`src/rtl/cache_access_arbiter.sv`:
```
// cache_access_arbiter
//   Round-robin front end that lets two clients share one direct-mapped cache.
//   Each access runs IDLE -> ISSUE -> RESP: the request is accepted in IDLE,
//   one cache strobe is driven in ISSUE, and the cache's registered hit/data
//   go back to the owning requester in RESP. Saturating hit and miss counters
//   are kept for performance monitoring.
// Ports
//   clk, resetn               clock, asynchronous active-low reset
//   rN_valid/ready/we/addr/wdata   request channel of requester N (0 or 1)
//   rN_rvalid/rdata/hit       response of requester N (one-cycle rvalid pulse)
//   c_read_enable/c_write_enable/c_address/c_write_data   cache request side
//   c_read_data, c_hit        cache registered response
//   cnt_clear                 synchronous clear of both counters
//   hit_count, miss_count     saturating performance counters
module cache_access_arbiter #(
  parameter int ADDR_W = 22,
  parameter int DATA_W = 32,
  parameter int CNT_W  = 16
) (
  input  logic              clk,
  input  logic              resetn,
  input  logic              r0_valid,
  output logic              r0_ready,
  input  logic              r0_we,
  input  logic [ADDR_W-1:0] r0_addr,
  input  logic [DATA_W-1:0] r0_wdata,
  output logic              r0_rvalid,
  output logic [DATA_W-1:0] r0_rdata,
  output logic              r0_hit,
  input  logic              r1_valid,
  output logic              r1_ready,
  input  logic              r1_we,
  input  logic [ADDR_W-1:0] r1_addr,
  input  logic [DATA_W-1:0] r1_wdata,
  output logic              r1_rvalid,
  output logic [DATA_W-1:0] r1_rdata,
  output logic              r1_hit,
  output logic              c_read_enable,
  output logic              c_write_enable,
  output logic [ADDR_W-1:0] c_address,
  output logic [DATA_W-1:0] c_write_data,
  input  logic [DATA_W-1:0] c_read_data,
  input  logic              c_hit,
  input  logic              cnt_clear,
  output logic [CNT_W-1:0]  hit_count,
  output logic [CNT_W-1:0]  miss_count
);

  typedef enum logic [1:0] {IDLE, ISSUE, RESP} state_t;

  localparam logic [CNT_W-1:0] CNT_ONE = {{(CNT_W-1){1'b0}}, 1'b1};

  state_t            state;
  logic              last_grant;  // requester that won the most recent accept
  logic              owner;       // requester owning the in-flight access
  logic              we_q;
  logic              hit_q;
  logic [DATA_W-1:0] rdata_q;
  logic              accept;
  logic              sel_we;

  // Grant only in IDLE; under contention the requester that did not win last
  // time goes first. The two terms are mutually exclusive by construction.
  assign r0_ready = (state == IDLE) & r0_valid & (~r1_valid | last_grant);
  assign r1_ready = (state == IDLE) & r1_valid & (~r0_valid | ~last_grant);
  assign accept   = r0_ready | r1_ready;
  assign sel_we   = r1_ready ? r1_we : r0_we;

  // The cache's response is live during RESP; afterwards the captured copy
  // keeps the outputs steady until the next access completes.
  assign r0_hit   = (state == RESP) ? c_hit : hit_q;
  assign r1_hit   = r0_hit;
  assign r0_rdata = (state == RESP) ? c_read_data : rdata_q;
  assign r1_rdata = r0_rdata;

  always_ff @(posedge clk or negedge resetn) begin
    if (!resetn) begin
      state          <= IDLE;
      last_grant     <= 1'b1;
      owner          <= 1'b0;
      we_q           <= 1'b0;
      hit_q          <= 1'b0;
      rdata_q        <= '0;
      c_read_enable  <= 1'b0;
      c_write_enable <= 1'b0;
      c_address      <= '0;
      c_write_data   <= '0;
      r0_rvalid      <= 1'b0;
      r1_rvalid      <= 1'b0;
    end else begin
      case (state)
        IDLE: begin
          if (accept) begin
            owner          <= r1_ready;
            last_grant     <= r1_ready;
            we_q           <= sel_we;
            c_address      <= r1_ready ? r1_addr  : r0_addr;
            c_write_data   <= r1_ready ? r1_wdata : r0_wdata;
            c_read_enable  <= ~sel_we;
            c_write_enable <= sel_we;
            state          <= ISSUE;
          end
        end
        ISSUE: begin
          c_read_enable  <= 1'b0;
          c_write_enable <= 1'b0;
          r0_rvalid      <= ~owner;
          r1_rvalid      <= owner;
          state          <= RESP;
        end
        RESP: begin
          hit_q     <= c_hit;
          rdata_q   <= c_read_data;
          r0_rvalid <= 1'b0;
          r1_rvalid <= 1'b0;
          state     <= IDLE;
        end
        default: state <= IDLE;
      endcase
    end
  end

  // Counters saturate at all-ones; a clear wins over a same-cycle increment.
  always_ff @(posedge clk or negedge resetn) begin
    if (!resetn) begin
      hit_count  <= '0;
      miss_count <= '0;
    end else if (cnt_clear) begin
      hit_count  <= '0;
      miss_count <= '0;
    end else if (state == RESP) begin
      if (c_hit) begin
        if (~&hit_count) hit_count <= hit_count + CNT_ONE;
      end else begin
        if (~&miss_count) miss_count <= miss_count + CNT_ONE;
      end
    end
  end

endmodule

```
`config.mk`:
```
export PLATFORM = asap7
export DESIGN_NAME = cache_access_arbiter
export DESIGN_NICKNAME = d
export VERILOG_FILES = /design/src/rtl/cache_access_arbiter.sv
export SDC_FILE = /design/constraint.sdc
export NUM_CORES = 1
export LEC_CHECK = 0
export BUFFER_PORTS_ARGS = -buffer_cell BUFx2_ASAP7_75t_R
export CORE_MARGIN = 1
export CORE_UTILIZATION = 30
export CORNER = BC
export CTS_CLUSTER_SIZE = 14
export DETAILED_ROUTE_END_ITERATION = 6
export GPL_ROUTABILITY_DRIVEN = 0
export PLACE_DENSITY_LB_ADDON = 0.08
export SETUP_SLACK_MARGIN = 20.0
export SYNTH_ARGS = -nofsm -noshare
export SYNTH_HDL_FRONTEND = slang
export SYNTH_SLANG_ARGS = --single-unit
```
`constraint.sdc`:
```
# times in ps, capacitances in fF
create_clock -name clk -period 198 [get_ports clk]
set_input_delay 9.9 -clock clk [delete_from_list [all_inputs] [get_ports clk]]
set_output_delay 9.9 -clock clk [all_outputs]
set_load 1 [all_outputs]
```
`asap7_excerpts/config.mk`:
```
# Some lines of asap7/config.mk
# The design's config.mk overrides what is set with ?=.
export DONT_USE_CELLS          = *x1p*_ASAP7* *xp*_ASAP7*
export DONT_USE_CELLS          += SDF* ICG*
export IO_PLACER_H             ?= M4
export IO_PLACER_V             ?= M5
export PLACE_DENSITY ?= 0.60
export MIN_ROUTING_LAYER       ?= M2
export MIN_CLK_ROUTING_LAYER   ?= M4
export MAX_ROUTING_LAYER       ?= M7
```
`asap7_excerpts/tech.lef`:
```
# Some lines of asap7/lef/asap7_tech_1x_201209.lef
LAYER M2
  TYPE ROUTING ;
  DIRECTION HORIZONTAL ;
  WIDTH 0.018 ;
  PITCH 0.045 0.036 ;
END M2
LAYER M3
  TYPE ROUTING ;
  DIRECTION VERTICAL ;
  PITCH 0.036 ;
  WIDTH 0.018 ;
END M3
LAYER M4
  TYPE ROUTING ;
  DIRECTION HORIZONTAL ;
  PITCH 0.048 ;
  WIDTH 0.024 ;
END M4
LAYER M5
  TYPE ROUTING ;
  DIRECTION VERTICAL ;
  PITCH 0.048 ;
  WIDTH 0.024 ;
END M5
LAYER M6
  TYPE ROUTING ;
  DIRECTION HORIZONTAL ;
  PITCH 0.064 ;
  WIDTH 0.032 ;
END M6
LAYER M7
  TYPE ROUTING ;
  DIRECTION VERTICAL ;
  PITCH 0.064 ;
  WIDTH 0.032 ;
  TYPE ROUTING ;
  DIRECTION VERTICAL ;
END M7
# Some lines of asap7/lef/asap7sc7p5t_28_R_1x_220121a.lef
SITE asap7sc7p5t
  CLASS CORE ;
  SIZE 0.054 BY 0.270 ;
END asap7sc7p5t
```
`asap7_excerpts/setRC.tcl`:
```
# Some lines of asap7/setRC.tcl
# kohm/um and fF/um, for estimates until the routed wires are extracted.
set_layer_rc -layer M2 -resistance 4.62311E-02 -capacitance 1.84542E-01
set_layer_rc -layer M3 -resistance 3.63251E-02 -capacitance 1.53955E-01
set_layer_rc -layer M4 -resistance 2.03083E-02 -capacitance 1.89434E-01
set_layer_rc -layer M5 -resistance 1.93005E-02 -capacitance 1.71593E-01
set_layer_rc -layer M6 -resistance 1.18619E-02 -capacitance 1.76146E-01
set_layer_rc -layer M7 -resistance 1.25311E-02 -capacitance 1.47030E-01
set_wire_rc -signal -resistance 3.23151E-02 -capacitance 1.73323E-01
set_wire_rc -clock -resistance 5.13971E-02 -capacitance 1.44549E-01
```
`asap7_excerpts/cells.lib`:
```
/* Excerpt of the cell library that the flow read, with its values unchanged. It holds, for a
   selection of cell families, the type with the most instances after synthesis of run 1. It also
   covers part of the worst setup path after layout of run 1. Some of that path's arcs have their
   delay table, with only the index points near the path's slews and loads. Where several tables fit
   an arc's edges, the slowest sets its delay; tables that set no delay on this path are left out.
   Further tables are examples, with their first few index points only. Units and nominal
   conditions, the same in each file, are given once. Other cells, attributes and tables are
   omitted. */
/* asap7/lib/NLDM/asap7sc7p5t_INVBUF_RVT_FF_nldm_220122.lib.gz */
library (asap7sc7p5t_INVBUF_RVT_FF_nldm_211120) {
  delay_model : table_lookup;
  capacitive_load_unit (1,ff);
  leakage_power_unit : "1pW";
  time_unit : "1ps";
  voltage_unit : "1V";
  nom_temperature : 0;
  nom_voltage : 0.77;
  operating_conditions (PVT_0P77V_0C) {
    process : 1;
    temperature : 0;
    voltage : 0.77;
  }
  lu_table_template (delay_template_7x7_x1) {
    variable_1 : input_net_transition;
    variable_2 : total_output_net_capacitance;
  }
  cell (BUFx12f_ASAP7_75t_R) {
    area : 0.26244;
    pin (Y) {
      direction : output;
      function : "A";
      timing () {
        related_pin : "A";
        timing_sense : positive_unate;
        timing_type : combinational;
        cell_fall (delay_template_7x7_x1) {
          index_1 ("20, 40");
          index_2 ("5.76, 11.52");
          values ( \
            "16.8647, 18.6264", \
            "21.2243, 23.0763" \
          );
        }
      }
    }
    pin (A) {
      direction : input;
      capacitance : 2.60175;
    }
  }
  cell (BUFx2_ASAP7_75t_R) {
    area : 0.0729;
    leakage_power () {
      value : 86.9786;
    }
    pin (Y) {
      direction : output;
      function : "A";
    }
    pin (A) {
      direction : input;
      capacitance : 0.577042;
    }
  }
  cell (BUFx6f_ASAP7_75t_R) {
    area : 0.1458;
    pin (Y) {
      direction : output;
      function : "A";
      timing () {
        related_pin : "A";
        timing_sense : positive_unate;
        timing_type : combinational;
        cell_rise (delay_template_7x7_x1) {
          index_1 ("10, 20");
          index_2 ("5.76, 11.52");
          values ( \
            "14.4453, 17.3573", \
            "17.0001, 19.9247" \
          );
        }
      }
    }
    pin (A) {
      direction : input;
      capacitance : 1.33316;
    }
  }
  cell (INVx1_ASAP7_75t_R) {
    area : 0.04374;
    leakage_power () {
      value : 32.6162;
    }
    pin (Y) {
      direction : output;
      function : "!A";
    }
    pin (A) {
      direction : input;
      capacitance : 0.683716;
    }
  }
  cell (INVx2_ASAP7_75t_R) {
    area : 0.05832;
    pin (Y) {
      direction : output;
      function : "!A";
      timing () {
        related_pin : "A";
        timing_sense : negative_unate;
        timing_type : combinational;
        cell_rise (delay_template_7x7_x1) {
          index_1 ("20, 40");
          index_2 ("1.44, 2.88, 5.76");
          values ( \
            "8.25895, 11.2629, 15.8389", \
            "10.978, 14.9511, 21.1601" \
          );
        }
      }
    }
    pin (A) {
      direction : input;
      capacitance : 1.32045;
    }
  }
}
/* asap7/lib/NLDM/asap7sc7p5t_OA_RVT_FF_nldm_211120.lib.gz */
library (asap7sc7p5t_OA_RVT_FF_nldm_211120) {
  lu_table_template (delay_template_7x7_x1) {
    variable_1 : input_net_transition;
    variable_2 : total_output_net_capacitance;
  }
  power_lut_template (power_template_7x7_x1) {
    variable_1 : input_transition_time;
    variable_2 : total_output_net_capacitance;
  }
  cell (OA21x2_ASAP7_75t_R) {
    area : 0.10206;
    leakage_power () {
      value : 118.393;
    }
    pin (Y) {
      direction : output;
      function : "(A1 * B) + (A2 * B)";
      timing () {
        related_pin : "B";
        timing_sense : positive_unate;
        timing_type : combinational;
        when : "(A1 * !A2)";
        cell_rise (delay_template_7x7_x1) {
          index_1 ("10, 20");
          index_2 ("1.44, 2.88");
          values ( \
            "17.1387, 19.688", \
            "18.9316, 21.4773" \
          );
        }
      }
      internal_power () {
        related_pin : "B";
        when : "(!A1 * A2)";
        rise_power (power_template_7x7_x1) {
          index_1 ("5, 10, 20");
          index_2 ("1.44, 2.88, 5.76");
          values ( \
            "0.2211, 0.231332, 0.242734", \
            "0.215092, 0.224645, 0.236653", \
            "0.210249, 0.217085, 0.221296" \
          );
        }
      }
    }
    pin (A1) {
      direction : input;
      capacitance : 0.618357;
    }
    pin (A2) {
      direction : input;
      capacitance : 0.64849;
    }
    pin (B) {
      direction : input;
      capacitance : 0.636321;
    }
  }
}
/* asap7/lib/NLDM/asap7sc7p5t_SIMPLE_RVT_FF_nldm_211120.lib.gz */
library (asap7sc7p5t_SIMPLE_RVT_FF_nldm_250407) {
  lu_table_template (delay_template_7x7) {
    variable_1 : input_net_transition;
    variable_2 : total_output_net_capacitance;
  }
  cell (NAND2x1_ASAP7_75t_R) {
    area : 0.08748;
    pin (Y) {
      direction : output;
      function : "(!A) + (!B)";
      timing () {
        related_pin : "B";
        timing_sense : negative_unate;
        timing_type : combinational;
        cell_rise (delay_template_7x7) {
          index_1 ("10, 20");
          index_2 ("0.72, 1.44");
          values ( \
            "7.80387, 9.91639", \
            "10.0462, 12.84" \
          );
        }
      }
    }
    pin (A) {
      direction : input;
      capacitance : 1.07898;
    }
    pin (B) {
      direction : input;
      capacitance : 1.08055;
    }
  }
  cell (NOR2x1_ASAP7_75t_R) {
    area : 0.08748;
    cell_leakage_power : 45.8729;
    leakage_power () {
      value : 45.8729;
    }
    pin (Y) {
      direction : output;
      function : "(!A * !B)";
    }
    pin (A) {
      direction : input;
      capacitance : 1.08944;
    }
    pin (B) {
      direction : input;
      capacitance : 1.10419;
    }
  }
}
/* asap7/lib/NLDM/asap7sc7p5t_SEQ_RVT_FF_nldm_220123.lib */
library (asap7sc7p5t_SEQ_RVT_FF_nldm_220123) {
  lu_table_template (delay_template_7x7) {
    variable_1 : input_net_transition;
    variable_2 : total_output_net_capacitance;
  }
  power_lut_template (passive_power_template_7x1) {
    variable_1 : input_transition_time;
  }
  cell (DFFASRHQNx1_ASAP7_75t_R) {
    area : 0.37908;
    leakage_power () {
      value : 190.671;
    }
    pin (QN) {
      direction : output;
      function : "IQN";
      timing () {
        related_pin : "CLK";
        timing_sense : non_unate;
        timing_type : rising_edge;
        cell_fall (delay_template_7x7) {
          index_1 ("10, 20, 40");
          index_2 ("1.44, 2.88");
          values ( \
            "41.9779, 48.2945", \
            "44.7739, 51.0991", \
            "48.9207, 55.2367" \
          );
        }
      }
    }
    pin (CLK) {
      direction : input;
      capacitance : 0.503152;
      internal_power () {
        when : "(!D * !RESETN * !SETN * !QN)";
        rise_power (passive_power_template_7x1) {
          index_1 ("5, 10, 20");
          values ( \
            "0.3345, 0.32966, 0.324972" \
          );
        }
      }
    }
    pin (D) {
      direction : input;
      capacitance : 0.623429;
    }
    pin (RESETN) {
      direction : input;
      capacitance : 0.802909;
    }
    pin (SETN) {
      direction : input;
      capacitance : 1.16446;
    }
    ff (IQN,IQNN) {
      clear : "!SETN";
      clocked_on : "CLK";
      next_state : "!D";
      preset : "!RESETN";
    }
  }
}
```
**Yosys cells after proc, flatten, opt, wreduce, memory -nomap -nowiden**

Cells that the tools add are included.

- Bits in registers: 127

- Equal/unequal tests: 6
- Mux-type cells: 21
- Add/sub/neg operators: 2
- Reductions and logical operators: 11
- Bitwise operators: 12

Operator list:

| kind | number |
|---|---|
| $mux 16 | 8 |
| $mux 32 | 2 |
| $add 16x1->16 const B | 2 |
| $reduce_and 16->1 | 2 |
| $mux 22 | 1 |
| $pmux 1 s2 | 4 |
| $reduce_bool 2->1 | 4 |
| $ne 2x2->1 const B | 3 |
| $reduce_and 3->1 | 2 |
| $not 1->1 | 5 |
| $and 1x1->1 | 4 |
| $mux 1 | 4 |
| $pmux 2 s2 | 1 |
| $reduce_and 2->1 | 2 |
| $or 1x1->1 | 3 |
| $eq 2x1->1 const B | 1 |
| $eq 2x2->1 const B | 1 |
| $logic_not 2->1 | 1 |
| $mux 2 | 1 |
| $ne 2x1->1 const B | 1 |

**Depth between registers and ports, before layout**

Gate-level depths: netlist of run 1.

- Depth in word-level cells: 7
- Gate-level depth with buffers: 9
- Gate-level depth less buffers: 7

**Worst setup path after synthesis of run 1**

OpenSTA, ideal clock, no wires.

- Path kind: register to register
- Start point: register hit_count[1]
- End point: register hit_count[15]
- Arrival time: 188.6 ps
- Required time: 182.9 ps
- Cell stages (with the launch flop): 7
- Path buffers: 1
- Path slack: -5.7 ps
- Path through: DFFASRHQNx1 -> OR4x1 -> BUFx6f -> OR2x4 -> OR4x1 -> OR4x2 -> AOI21x1

- Word-level cells in the longest chain between the ends: 5
- Elaborated cells between the ends (all ways): 8
- Classes of those cells: 1 x add/sub; 1 x eq/ne; 4 x mux; 2 x reduce/logical

RTL lines:

| what | RTL line | text |
|---|---|---|
| from (decl) | 45 | `output logic [CNT_W-1:0] hit_count,` |
| from (signal assigned) | 133 | `if (~&hit_count) hit_count <= hit_count + CNT_ONE;` |
| $add 16x1->16 | 133 |  |
| $mux 16 | 133 |  |
| $mux 16 | 132 | `if (c_hit) begin` |
| $mux 16 | 131 | `end else if (state == RESP) begin` |
| $mux 16 | 128 | `end else if (cnt_clear) begin` |

Parallel ways exist; a longest one is shown, timed or not. The select of a mux whose other input is x is not followed.
A chain may end at the register's enable or synchronous reset.

**Final worst setup path of run 1**

- Start point: register state[1]
- End point: output r1_rdata[6]

- Word-level cells in the longest chain between the ends: 2

RTL lines:

| what | RTL line | text |
|---|---|---|
| from (decl) | 53 | `state_t state;` |
| from (signal assigned) | 78 | `state <= IDLE;` |
| from (signal assigned) | 101 | `state <= ISSUE;` |
| from (signal assigned) | 109 | `state <= RESP;` |
| $eq 2x2->1 | 73 | `assign r0_rdata = (state == RESP) ? c_read_data : rdata_q;` |
| $mux 32 | n/a |  |
| to (decl) | 36 | `output logic [DATA_W-1:0] r1_rdata,` |

Every way passes these cells.

**The excerpt's cells in the synthesized netlist of run 1**

Instances and area:

| cell type | number | total area (µm²) |
|---|---|---|
| DFFASRHQNx1 | 127 | 48.143 |
| INVx1 | 98 | 4.287 |
| OA21x2 | 86 | 8.777 |
| BUFx2 | 70 | 5.103 |
| NOR2x1 | 60 | 5.249 |
| NAND2x1 | 41 | 3.587 |
| BUFx6f | 2 | 0.292 |
| INVx2 | 2 | 0.117 |
| types not in the excerpt (24) | 191 | 22.293 |
| all cells | 677 | 97.846 |

**Worst setup path after layout of run 1, arc by arc**

With extracted wires. A load is pins plus wire; the timer also models wire resistance, so a delay can differ from the table's value at that load.

- Path kind: register to output
- Launch clock arrival: 60.8 ps

Arc by arc:

| cell type | pins | edges | input wire delay (ps) | input transition (ps) | fanout | load (fF) | cell delay (ps) | output arrival (ps) |
|---|---|---|---|---|---|---|---|---|
| DFFASRHQNx1 | CLK -> QN | rise -> fall | 0.0 | 11.0 | 2 | 2.73 | 47.7 | 108.5 |
| INVx2 | A -> Y | fall -> rise | 0.4 | 26.6 | 2 | 2.23 | 10.9 | 119.9 |
| BUFx6f | A -> Y | rise -> rise | 0.1 | 13.3 | 3 | 6.03 | 14.9 | 134.8 |
| NAND2x2 | A -> Y | rise -> fall | 1.1 | 10.5 | 6 | 10.95 | 14.8 | 150.7 |
| BUFx12f | A -> Y | fall -> fall | 3.3 | 33.4 | 5 | 10.50 | 19.8 | 173.8 |
| NAND2x1 | B -> Y | fall -> rise | 3.1 | 14.8 | 1 | 0.73 | 8.9 | 185.7 |
| OA21x2 | B -> Y | rise -> rise | 0.1 | 11.7 | 3 | 2.41 | 19.0 | 204.9 |
| BUFx2 | A -> Y | rise -> rise | 0.3 | 11.7 | 1 | 1.33 | 14.6 | 219.7 |

- Arrival time: 219.9 ps
- Required time: 188.1 ps
- Path slack: -31.8 ps

==> results.sh, run 1 <==
export IMPL_setup_viol_count_final=135
export IMPL_grt_pass1_vias=9399
export IMPL_place_inst=1223
export IMPL_end_kind="output port"
export IMPL_cts_made_buffers=17
export IMPL_drt_m2_wl_um=1284
export IMPL_dieArea_sq_um=402.4
export IMPL_placed_area_sq_um=130.0
export IMPL_syn_area_per_cell_sq_um=0.1445
export IMPL_final_cells=1834
export IMPL_cp_required_ps=188
export IMPL_synthesis_area_sq_um=97.85
export IMPL_leakagePower_nw=107.8
export IMPL_skew_ps=5.473
export IMPL_rsz0062_at_grt="true"
export IMPL_cts_htree_levels=4
export IMPL_grt_max_degree=54
export IMPL_num_nets_final=1837
export IMPL_yosysWarnings=1
export IMPL_die_height_um=20.06
export IMPL_p_clk_share_pct=15.2
export IMPL_dpl_hpwl_um=2126
export IMPL_clkSinkCount=127
export IMPL_min_path_type="in -> reg"
export IMPL_ys_types=32
export IMPL_max_freq_ghz=4.352
export IMPL_core_area_sq_um=320.4
export IMPL_r2r_setup_slack_ps=-13
export IMPL_max_stage_delay_ps=48
export IMPL_drcViolationCount=0
export IMPL_ir_drop_mv=7.908
export IMPL_pwr_density_cell_nw_per_um2=35800
export IMPL_routed_wl_um=3599
export IMPL_clk_latency_ps=64
export IMPL_status="finished with violations"
export IMPL_ios=306
export IMPL_async_flop_share_pct=100.0
export IMPL_comb_power_share_pct=58.4
export IMPL_overflow=0
export IMPL_slowest_stage="DFFASRHQNx1"
export IMPL_drtAntennaViolNets=0
export IMPL_fin_hold_ws_ps=2.805
export IMPL_wl_per_cell_um=1.962
export IMPL_worst_path_buf_inv=4
export IMPL_p_int_mw=4.367
export IMPL_track_usage_pct=9.633
export IMPL_slew_limit_headroom_pct=69.81
export IMPL_switchingPower_mw=2.299
export IMPL_wl_m3_um=1798
export IMPL_clk_path_buf_depth=2
export IMPL_rows=66
export IMPL_yosysSeqAreaShare_pct=49.20
export IMPL_dieWidth_um=20.06
export IMPL_initial_utilization_pct=30.53
export IMPL_critical_path_top_delay_family="buffers and inverters"
export IMPL_layout_setup_ws_ps=-31.80
export IMPL_swShare_pct=34.49
export IMPL_final_area_sq_um=186.2
export IMPL_path_clk_slew_ps=11
export IMPL_failed_checks="negative setup slack"
export IMPL_vias=11070
export IMPL_ys_ff_latch=127
export IMPL_drive_above_1_share_pct=68.45
export IMPL_critPathLaunchType="register"
export IMPL_grt_pass1_wl_um=4938
export IMPL_place_ws_ps=-2.772
export IMPL_finalHoldViolations=0
export IMPL_report_final_slew_viol_count=0
export IMPL_dr_wl_m4_um=308
export IMPL_tightest_slew_ps=96.59
export IMPL_dr_pass1_iters=4
export IMPL_postSynthCellCount=677
export IMPL_max_cap_violations=0
export IMPL_arrival_ps=220
export IMPL_vias_per_cell=6.033
export IMPL_drt_initial_drc_count=227
export IMPL_crit_chain="INVx2, BUFx6f, NAND2x2, BUFx12f, NAND2x1, OA21x2, BUFx2"
export IMPL_area_growth_syn_to_layout_pct=90.30
export IMPL_io_buffers=305
export IMPL_post_route_period_util_pct=116.1
export IMPL_fill_cells=1660
export IMPL_cp_max_fo=6
export IMPL_seqPwrFrac_pct=26.4
export IMPL_criticalPathCategory="reg -> out"
export IMPL_diodes=0
export IMPL_root_buffer="BUFx4"
export IMPL_synth_flop_cell="DFFASRHQNx1"
export IMPL_top_layer="M5"
export IMPL_cts_tree="done"
export IMPL_fin_crit_ps=229.8
==> placed cells by master (no fill, tap or decap), drive strengths merged, types with 9 or more instances in the layout <==
cell type    n
BUF        966
DFFASRHQN  127
TIEHI      127
INV        112
OA21        86
NOR2        60
AO221       52
NAND2       42
OA211       19
OAI21       18
AO21        17
OR3         15
AND3        11
OR4         11
AND2         9
==> layout make-up <==
cell class                 count  area [sq um]  share of cell area, %
timing repair buffer         946         77.32                  41.52
sequential                   127         48.14                  25.86
multi-input combinational    370         42.05                  22.58
tie                          127         5.555                  2.983
inverter                     100         4.476                  2.404
tap                          132         3.849                  2.067
clock buffer                  20         3.791                  2.036
clock inverter                12         1.021                 0.5481
==> Yosys cell counts (all sizes together), types with 3 or more instances <==
cell / count / share of area (%)
AND2: 9 / 0.80
AND3: 11 / 0.98
AO21: 17 / 1.5
AO221: 52 / 7.7
AOI21: 4 / 0.48
BUF: 80 / 6.3
DFFASRHQN: 127 / 49
INV: 100 / 4.5
NAND2: 41 / 3.7
NOR2: 60 / 5.4
NOR3: 3 / 0.49
OA21: 86 / 9.0
OA211: 19 / 2.3
OAI21: 18 / 2.1
OR2: 8 / 0.75
OR3: 15 / 1.4
OR4: 11 / 1.2
OR5: 5 / 0.60
XNOR2: 6 / 0.98
==> stage by stage <==
step           power [mW]  setup TNS, ps  util [%]
2_1_floorplan       3.762         -6.649         -
3_3_place_gp        4.465         -2.548     40.57
3_5_place_dp        4.466         -2.772     40.57
4_1_cts             6.385          -1994     51.83
5_1_grt             6.878          -3505     58.11
6_report            6.667          -2449     58.11
==> worst register-to-register path, stage delays in order, from the launching register on <==
cell and delay (ps):
DFFASRHQNx1 47, BUFx3 17, BUFx6f 12, AND4x2 33, BUFx6f 23, BUFx6f 16, BUFx12f 14, NOR2x2 9
AO221x1 22, OA21x2 13
==> timing repair <==
item                                    CTS  global route
hold buffers                            266           237
cloned                                   23             2
setup buffers                            41            10
pin swaps                                62            32
hold endpoints to repair                228            79
endpoints found under the setup margin  155           162
resized for setup                       151            41
==> routing by layer <==
| layer | global-route usage (%) | up-vias |
|---|---|---|
| M7 | 0 | - |
| M6 | 0 | 0 |
| M5 | 4.034 | 0 |
| M4 | 2.895 | 231 |
| M3 | 19.20 | 766 |
| M2 | 21.08 | 5917 |
| M1 | - | 4151 |
==> worst paths after layout <==
path,start,depth (start not counted),endpoint
max,state[1],7,r1_rdata[6]
min,c_read_data[1],5,rdata_q[1]
max reg2reg,state[1],9,c_write_data[14]
min reg2reg,owner,1,owner
max in group asynchronous,resetn,7,miss_count[11]
min in group asynchronous,resetn,6,r1_rvalid
==> power groups by stage <==
| stage | logic (mW) | registers, mW | clock network (mW) |
|---|---|---|---|
| after detailed placement | 2.73 | 1.73 | 0 |
| after CTS | 3.63 | 1.73 | 1.03 |
| after floorplan | 2.07 | 1.70 | 0 |
| after global routing | 4.04 | 1.78 | 1.06 |
| final | 3.89 | 1.76 | 1.01 |
| after global placement | 2.73 | 1.73 | 0 |
==> state kept, by name, summed over array words and instances (netlist names) <==
register,flops
hit_count,16
owner,1
c_read_enable,1
r1_rvalid,1
c_write_enable,1
c_write_data,32
c_address,22
state,2
hit_q,1
last_grant,1
r0_rvalid,1
rdata_q,32
miss_count,16
==> cell families (layout without fill, tap and decap cells) <==
logic type	Yosys count	in the layout	share of synthesized area (%)
other cells	1	127	0.04470
buf+inv	180	1078	10.79
compound gates	199	199	23.65
flops	127	127	49.20
xor+xnor	6	6	0.9835
simple gates	164	165	15.33
Power figures use the tool's default switching activity.
==> run 2: changes to the inputs <==
==> constraint.sdc (replaced) <==
# times in ps, capacitances in fF
create_clock -name clk -period 198 [get_ports clk]
set_input_delay 39.6 -clock clk [delete_from_list [all_inputs] [get_ports clk]]
set_output_delay 39.6 -clock clk [all_outputs]
set_load 1 [all_outputs]
==> run 2 against run 1 <==
- the flow still finishes with violations (negative setup slack)
- cell count down 17%
- critical path type unchanged
- largest cell class unchanged
- critical endpoint is now r1_rdata[24]
- first-iteration DRC count up 11%
- combinational power decreased by 2%
- maximum frequency decreased by 9.6%
- routed wire length fell by 13%
- sequential power fell by 2%
- worst hold slack got worse by 0.71 ps
- clock skew fell by 1.2 ps
- sequential share of layout area increased by 3.0 points
- highest routed layer unchanged
- via count fell by 14%
- clock power is essentially flat
- register-to-register slack gained 2 ps
==> results.sh, run 2 (synthesis gave the netlist of run 1 again) <==
export IMPL_status="finished with violations"
export IMPL_failed_checks="negative setup slack"
export IMPL_dieArea_sq_um=402.4
export IMPL_vias=9493
export IMPL_cp_max_fo=10
export IMPL_p_clk_share_pct=15.8
export IMPL_setup_viol_count_final=120
export IMPL_comb_power_share_pct=58.1
export IMPL_swShare_pct=33.38
export IMPL_num_nets_final=1521
export IMPL_seqPwrFrac_pct=26.1
export IMPL_ir_drop_mv=9.598
export IMPL_cp_required_ps=158
export IMPL_rsz0062_at_grt="true"
export IMPL_overflow=0
export IMPL_pwr_density_cell_nw_per_um2=39560
export IMPL_slowest_stage="DFFASRHQNx1"
export IMPL_cts_htree_levels=4
export IMPL_fill_cells=1775
export IMPL_r2r_start="hit_count[0]"
export IMPL_fin_hold_ws_ps=2.094
export IMPL_max_stage_delay_ps=43
export IMPL_r2r_setup_slack_ps=-11
export IMPL_clk_latency_ps=64
export IMPL_arrival_ps=215
export IMPL_skew_ps=4.318
export IMPL_wl_m3_um=1463
export IMPL_leakagePower_nw=104.1
export IMPL_setup_tns_ps=-3791
export IMPL_criticalPathCategory="reg -> out"
export IMPL_tightest_slew_ps=88.18
export IMPL_routed_wl_um=3121
export IMPL_dpl_hpwl_um=2091
export IMPL_reg2reg_depth=6
export IMPL_drtAntennaViolNets=0
export IMPL_min_path_type="in -> async"
export IMPL_dr_pass1_iters=5
export IMPL_area_growth_syn_to_layout_pct=70.27
export IMPL_report_final_slew_viol_count=0
export IMPL_slew_limit_headroom_pct=72.45
export IMPL_grt_pass1_vias=8601
export IMPL_track_usage_pct=8.891
export IMPL_root_buffer="BUFx4"
export IMPL_total_power_mw=6.592
export IMPL_crit_chain="BUFx3, INVx5, NAND2x2, BUFx6f, NAND2x1, OA21x2, BUFx2"
export IMPL_grt_pass1_wl_um=4532
export IMPL_max_freq_ghz=3.932
export IMPL_die_height_um=20.06
export IMPL_critPathLaunchType="register"
export IMPL_grt_max_degree=54
export IMPL_critical_path_top_delay_family="buffers and inverters"
export IMPL_layout_setup_ws_ps=-56.33
export IMPL_final_util_pct=51.99
export IMPL_place_inst=1228
export IMPL_reg_top3="c_write_data: 32 flops, rdata_q: 32 flops, c_address: 22 flops"
export IMPL_final_cells=1518
export IMPL_initial_utilization_pct=30.53
export IMPL_cts_tree="done"
export IMPL_worst_path_buf_inv=4
export IMPL_path_depth=7
export IMPL_diodes=0
export IMPL_switchingPower_mw=2.200
export IMPL_drive_above_1_share_pct=62.19
export IMPL_drt_initial_drc_count=251
export IMPL_finalHoldViolations=0
export IMPL_cts_made_buffers=17
export IMPL_dr_wl_m4_um=282
export IMPL_io_buffers=305
export IMPL_core_area_sq_um=320.4
export IMPL_clkSinkCount=127
export IMPL_vias_per_cell=6.254
export IMPL_p_int_mw=4.391
export IMPL_rows=66
export IMPL_layout_commonest_cell="BUFx2"
export IMPL_path_clk_slew_ps=12
export IMPL_r2r_end="hit_count[6]"
export IMPL_post_route_period_util_pct=128.4
export IMPL_end_kind="output port"
export IMPL_drt_m2_wl_um=1180
export IMPL_drcViolationCount=0
export IMPL_wl_per_cell_um=2.056
export IMPL_max_cap_violations=0
export IMPL_final_cell_mix="341 x BUFx2, 225 x BUFx3, 127 x DFFASRHQNx1, 127 x TIEHIx1, 86 x OA21x2"
export IMPL_fin_crit_ps=254.3
export IMPL_dieWidth_um=20.06
export IMPL_clk_path_buf_depth=2
export IMPL_ios=306
## run 2: power groups by stage
stage | combinational (mW) | sequential, mW | clock (mW)
finish | 3.83 | 1.72 | 1.04
global placement | 2.87 | 1.75 | 0
global route | 3.99 | 1.74 | 1.09
CTS | 3.47 | 1.72 | 1.06
detailed placement | 2.87 | 1.75 | 0
floorplan | 2.23 | 1.73 | 0
## run 2: layout make-up
type                            count  area (sq um)  share of cell area [%]
Clock buffer                       21         4.024                   2.415
Tap cell                          132         3.849                   2.310
Timing Repair Buffer              630         57.53                   34.53
Clock inverter                     11        0.9769                  0.5863
Inverter                          100         4.899                   2.940
Multi-Input combinational cell    370         41.63                   24.98
Tie cell                          127         5.555                   3.334
Sequential cell                   127         48.14                   28.90
## run 2: metal layers
layer / global-route usage [%] / part of all wire [%] / vias to the layer above
M1: - / - / 3518
M2: 20.30 / 38 / 5080
M3: 16.87 / 47 / 687
M4: 2.693 / 9.0 / 208
M5: 3.913 / 6.2 / 0
M6: 0 / 0 / 0
M7: 0 / 0 / -
## run 2: metrics by stage
step,area (sq um),setup slack [ps]
2_1_floorplan,107.6,-3.551
3_3_place_gp,132.1,-1.982
3_5_place_dp,132.1,-3.033
4_1_cts,157.4,-58.47
5_1_grt,166.6,-66.93
6_report,166.6,-56.33
## run 2: worst reg2reg max path: cells and delay by family, from the launching register on
kind | cells | stage delay (ps)
xor+xnor | 1 | 21
buf+inv | 1 | 18
simple gates | 3 | 83
flops | 1 | 49
compound gates | 1 | 22
## run 2: repair_timing
action,in CTS,in global routing
cloned,13,10
resized for setup,171,62
pin swaps,41,26
setup buffers,66,38
endpoints found under the setup margin,190,209
hold buffers,103,28
hold endpoints to repair,94,22
## run 2: worst max path at each step
stage / from / endpoint / slack [ps]
2_1_floorplan: hit_count[1] / hit_count[3] / -4
3_3_place_gp: hit_count[0] / hit_count[6] / -2
3_5_place_dp: hit_count[0] / hit_count[6] / -3
4_1_cts: state[1] / r1_rdata[0] / -58
5_1_grt: state[1] / r0_rdata[27] / -67
6_report: state[1] / r1_rdata[24] / -56
==> run 3: changes to the inputs <==
--- a/config.mk
+++ b/config.mk
@@ -6,6 +6,7 @@
 export NUM_CORES = 1
 export LEC_CHECK = 0
 export BUFFER_PORTS_ARGS = -buffer_cell BUFx2_ASAP7_75t_R
+export CORE_ASPECT_RATIO = 1.2
 export CORE_MARGIN = 1
 export CORE_UTILIZATION = 30
 export CORNER = BC
==> run 3 against run 2 <==
- the flow still finishes with violations (negative setup slack)
- via count fell by 2.3%
- maximum frequency rose by 0.49%
- clock skew fell by 0.45 ps
- worst hold slack improved by 0.36 ps
- total power rose by 2.5%
- sequential share of layout area rose by 0.11 points
- setup slack improved by 1.2 ps
- non-clock buffer count fell by 35
- core utilization barely moved
- critical endpoint is now r1_ready
- largest power group unchanged
==> results.sh, run 3 (synthesis gave the netlist of run 1 again) <==
export IMPL_status="finished with violations"
export IMPL_failed_checks="negative setup slack"
export IMPL_vias=9275
export IMPL_p_clk_share_pct=17.0
export IMPL_cts_made_buffers=17
export IMPL_min_path_type="in -> reg"
export IMPL_rsz0062_at_grt="true"
export IMPL_p_int_mw=4.519
export IMPL_vias_per_cell=6.204
export IMPL_hold_end="c_write_data[18]"
export IMPL_crit_chain="BUFx3, BUFx6f, OA211x2, NAND2x2, INVx3, BUFx3"
export IMPL_final_util_pct=52.01
export IMPL_leakagePower_nw=103.1
export IMPL_final_cell_mix="295 x BUFx2, 240 x BUFx3, 127 x DFFASRHQNx1, 127 x TIEHIx1, 86 x OA21x2"
export IMPL_tightest_slew_ps=126.5
export IMPL_overflow=0
export IMPL_worst_path_buf_inv=4
export IMPL_core_area_sq_um=319.1
export IMPL_drcViolationCount=0
export IMPL_ir_drop_mv=18.97
export IMPL_total_power_mw=6.756
export IMPL_comb_power_share_pct=56.8
export IMPL_post_route_period_util_pct=127.8
export IMPL_initial_utilization_pct=30.66
export IMPL_routed_wl_um=3161
export IMPL_cts_htree_levels=4
export IMPL_placed_area_sq_um=132.9
export IMPL_reg_top3="c_write_data: 32 flops, rdata_q: 32 flops, c_address: 22 flops"
export IMPL_ios=306
export IMPL_rows=72
export IMPL_end_kind="output port"
export IMPL_finalHoldViolations=0
export IMPL_num_nets_final=1486
export IMPL_diodes=0
export IMPL_layout_setup_ws_ps=-55.10
export IMPL_pwr_density_cell_nw_per_um2=40700
export IMPL_report_final_slew_viol_count=0
export IMPL_root_buffer="BUFx4"
export IMPL_path_clk_slew_ps=12
export IMPL_layout_commonest_cell="BUFx2"
export IMPL_io_buffers=305
export IMPL_r2r_setup_slack_ps=-40
export IMPL_max_stage_delay_ps=53
export IMPL_hp_start="r0_wdata[18]"
export IMPL_dieWidth_um=18.49
export IMPL_cp_max_fo=2
export IMPL_slew_limit_headroom_pct=60.47
export IMPL_dr_pass1_iters=4
export IMPL_swShare_pct=33.10
export IMPL_r2r_start="state[1]"
export IMPL_hold_depth=3
export IMPL_grt_pass1_vias=8642
export IMPL_cts_tree="done"
export IMPL_critical_path_top_delay_family="buffers and inverters"
export IMPL_drtAntennaViolNets=0
export IMPL_cpMostUsedCell="BUFx3"
export IMPL_fin_crit_ps=253.1
export IMPL_arrival_ps=214
export IMPL_drive_above_1_share_pct=63.58
export IMPL_max_freq_ghz=3.951
export IMPL_clk_path_buf_depth=2
export IMPL_clkSinkCount=127
export IMPL_track_usage_pct=9.051
export IMPL_setup_viol_count_final=147
export IMPL_seqPwrFrac_pct=26.2
export IMPL_slowest_stage="DFFASRHQNx1"
export IMPL_dpl_hpwl_um=2161
export IMPL_wl_per_cell_um=2.114
export IMPL_skew_ps=3.869
export IMPL_clk_latency_ps=63
export IMPL_switchingPower_mw=2.236
export IMPL_fin_hold_ws_ps=2.455
export IMPL_die_height_um=21.78
export IMPL_criticalPathCategory="reg -> out"
export IMPL_r2r_end="miss_count[4]"
export IMPL_cp_required_ps=158
export IMPL_grt_pass1_wl_um=4612
export IMPL_critPathLaunchType="register"
export IMPL_final_area_sq_um=166.0
export IMPL_area_growth_syn_to_layout_pct=69.65
export IMPL_reg2reg_depth=10
export IMPL_max_cap_violations=0
export IMPL_grt_max_degree=54
export IMPL_drt_initial_drc_count=261
export IMPL_dieArea_sq_um=402.7
run 3: cell count changes in the layout (fill, tap and decap cells not counted), moves of 3 or more:
cell	change
NOR2x1	-29
BUFx2	-46
INVx5	-4
NOR2x2	+29
NAND2x2	+4
NAND2x1	-4
BUFx12	+4
BUFx16f	-3
BUFx3	+15
run 3: layer usage:
layer | wire length, um | vias to the layer above | GRT usage [%]
M7 | 0 | - | 0
M6 | 0 | 0 | 0
M5 | 226 | 0 | 4.756
M4 | 280 | 199 | 2.705
M3 | 1530 | 623 | 17.57
M2 | 1123 | 5004 | 19.50
M1 | - | 3449 | -
run 3: worst max path at each step:
stage             startpoint              to  slack [ps]  cells past startpoint
2_1_floorplan   hit_count[1]    hit_count[3]          -4                      7
3_3_place_gp   miss_count[2]  miss_count[11]          -2                      5
3_5_place_dp   miss_count[2]  miss_count[11]          -3                      5
4_1_cts             state[1]    r0_rdata[24]         -59                      6
5_1_grt             state[1]        r1_ready         -64                      6
6_report            state[1]        r1_ready         -55                      6
run 3: worst register-to-register path, stage delays in order (launching register included):
cell and delay (ps):
DFFASRHQNx1 53, BUFx3 22, BUFx3 13, BUFx6f 11, BUFx6f 11, BUFx6f 11, OR3x1 21, BUFx6f 16
OR5x1 35, OAI21x1 10, OA211x2 20
run 3: timing repair:
| item | 4_1_cts | 5_1_grt |
|---|---|---|
| hold buffers | 82 | 29 |
| resized for setup | 170 | 128 |
| setup buffers | 56 | 27 |
| setup endpoints to repair | 189 | 203 |
| endpoints found under the hold margin | 106 | 23 |
| gates cloned | 13 | 7 |
| pin swaps | 24 | 31 |
run 3: through the flow:
step,instances,setup slack [ps],setup TNS [ps]
2_1_floorplan,803,-3.551,-6.649
3_3_place_gp,1249,-1.512,-6.205
3_5_place_dp,1249,-3.025,-10.33
4_1_cts,1432,-58.63,-5258
5_1_grt,1495,-63.98,-6230
6_report,1495,-55.10,-5208
run 3: layout make-up:
cell class | instances | area, sq um
Clock buffer | 26 | 5.132
Clock inverter | 6 | 0.4811
Fill cell | 1720 | 153.1
Inverter | 100 | 4.943
Multi-Input combinational cell | 370 | 43.13
Sequential cell | 127 | 48.14
Tap cell | 144 | 4.199
Tie cell | 127 | 5.555
Timing Repair Buffer | 595 | 54.41
run 3: power by group through the flow:
stage | clock network, mW | registers (mW) | logic, mW
floorplan | 0 | 1.73 | 2.23
global placement | 0 | 1.75 | 2.86
detailed placement | 0 | 1.75 | 2.86
CTS | 1.17 | 1.73 | 3.41
global route | 1.20 | 1.79 | 3.99
finish | 1.15 | 1.77 | 3.84
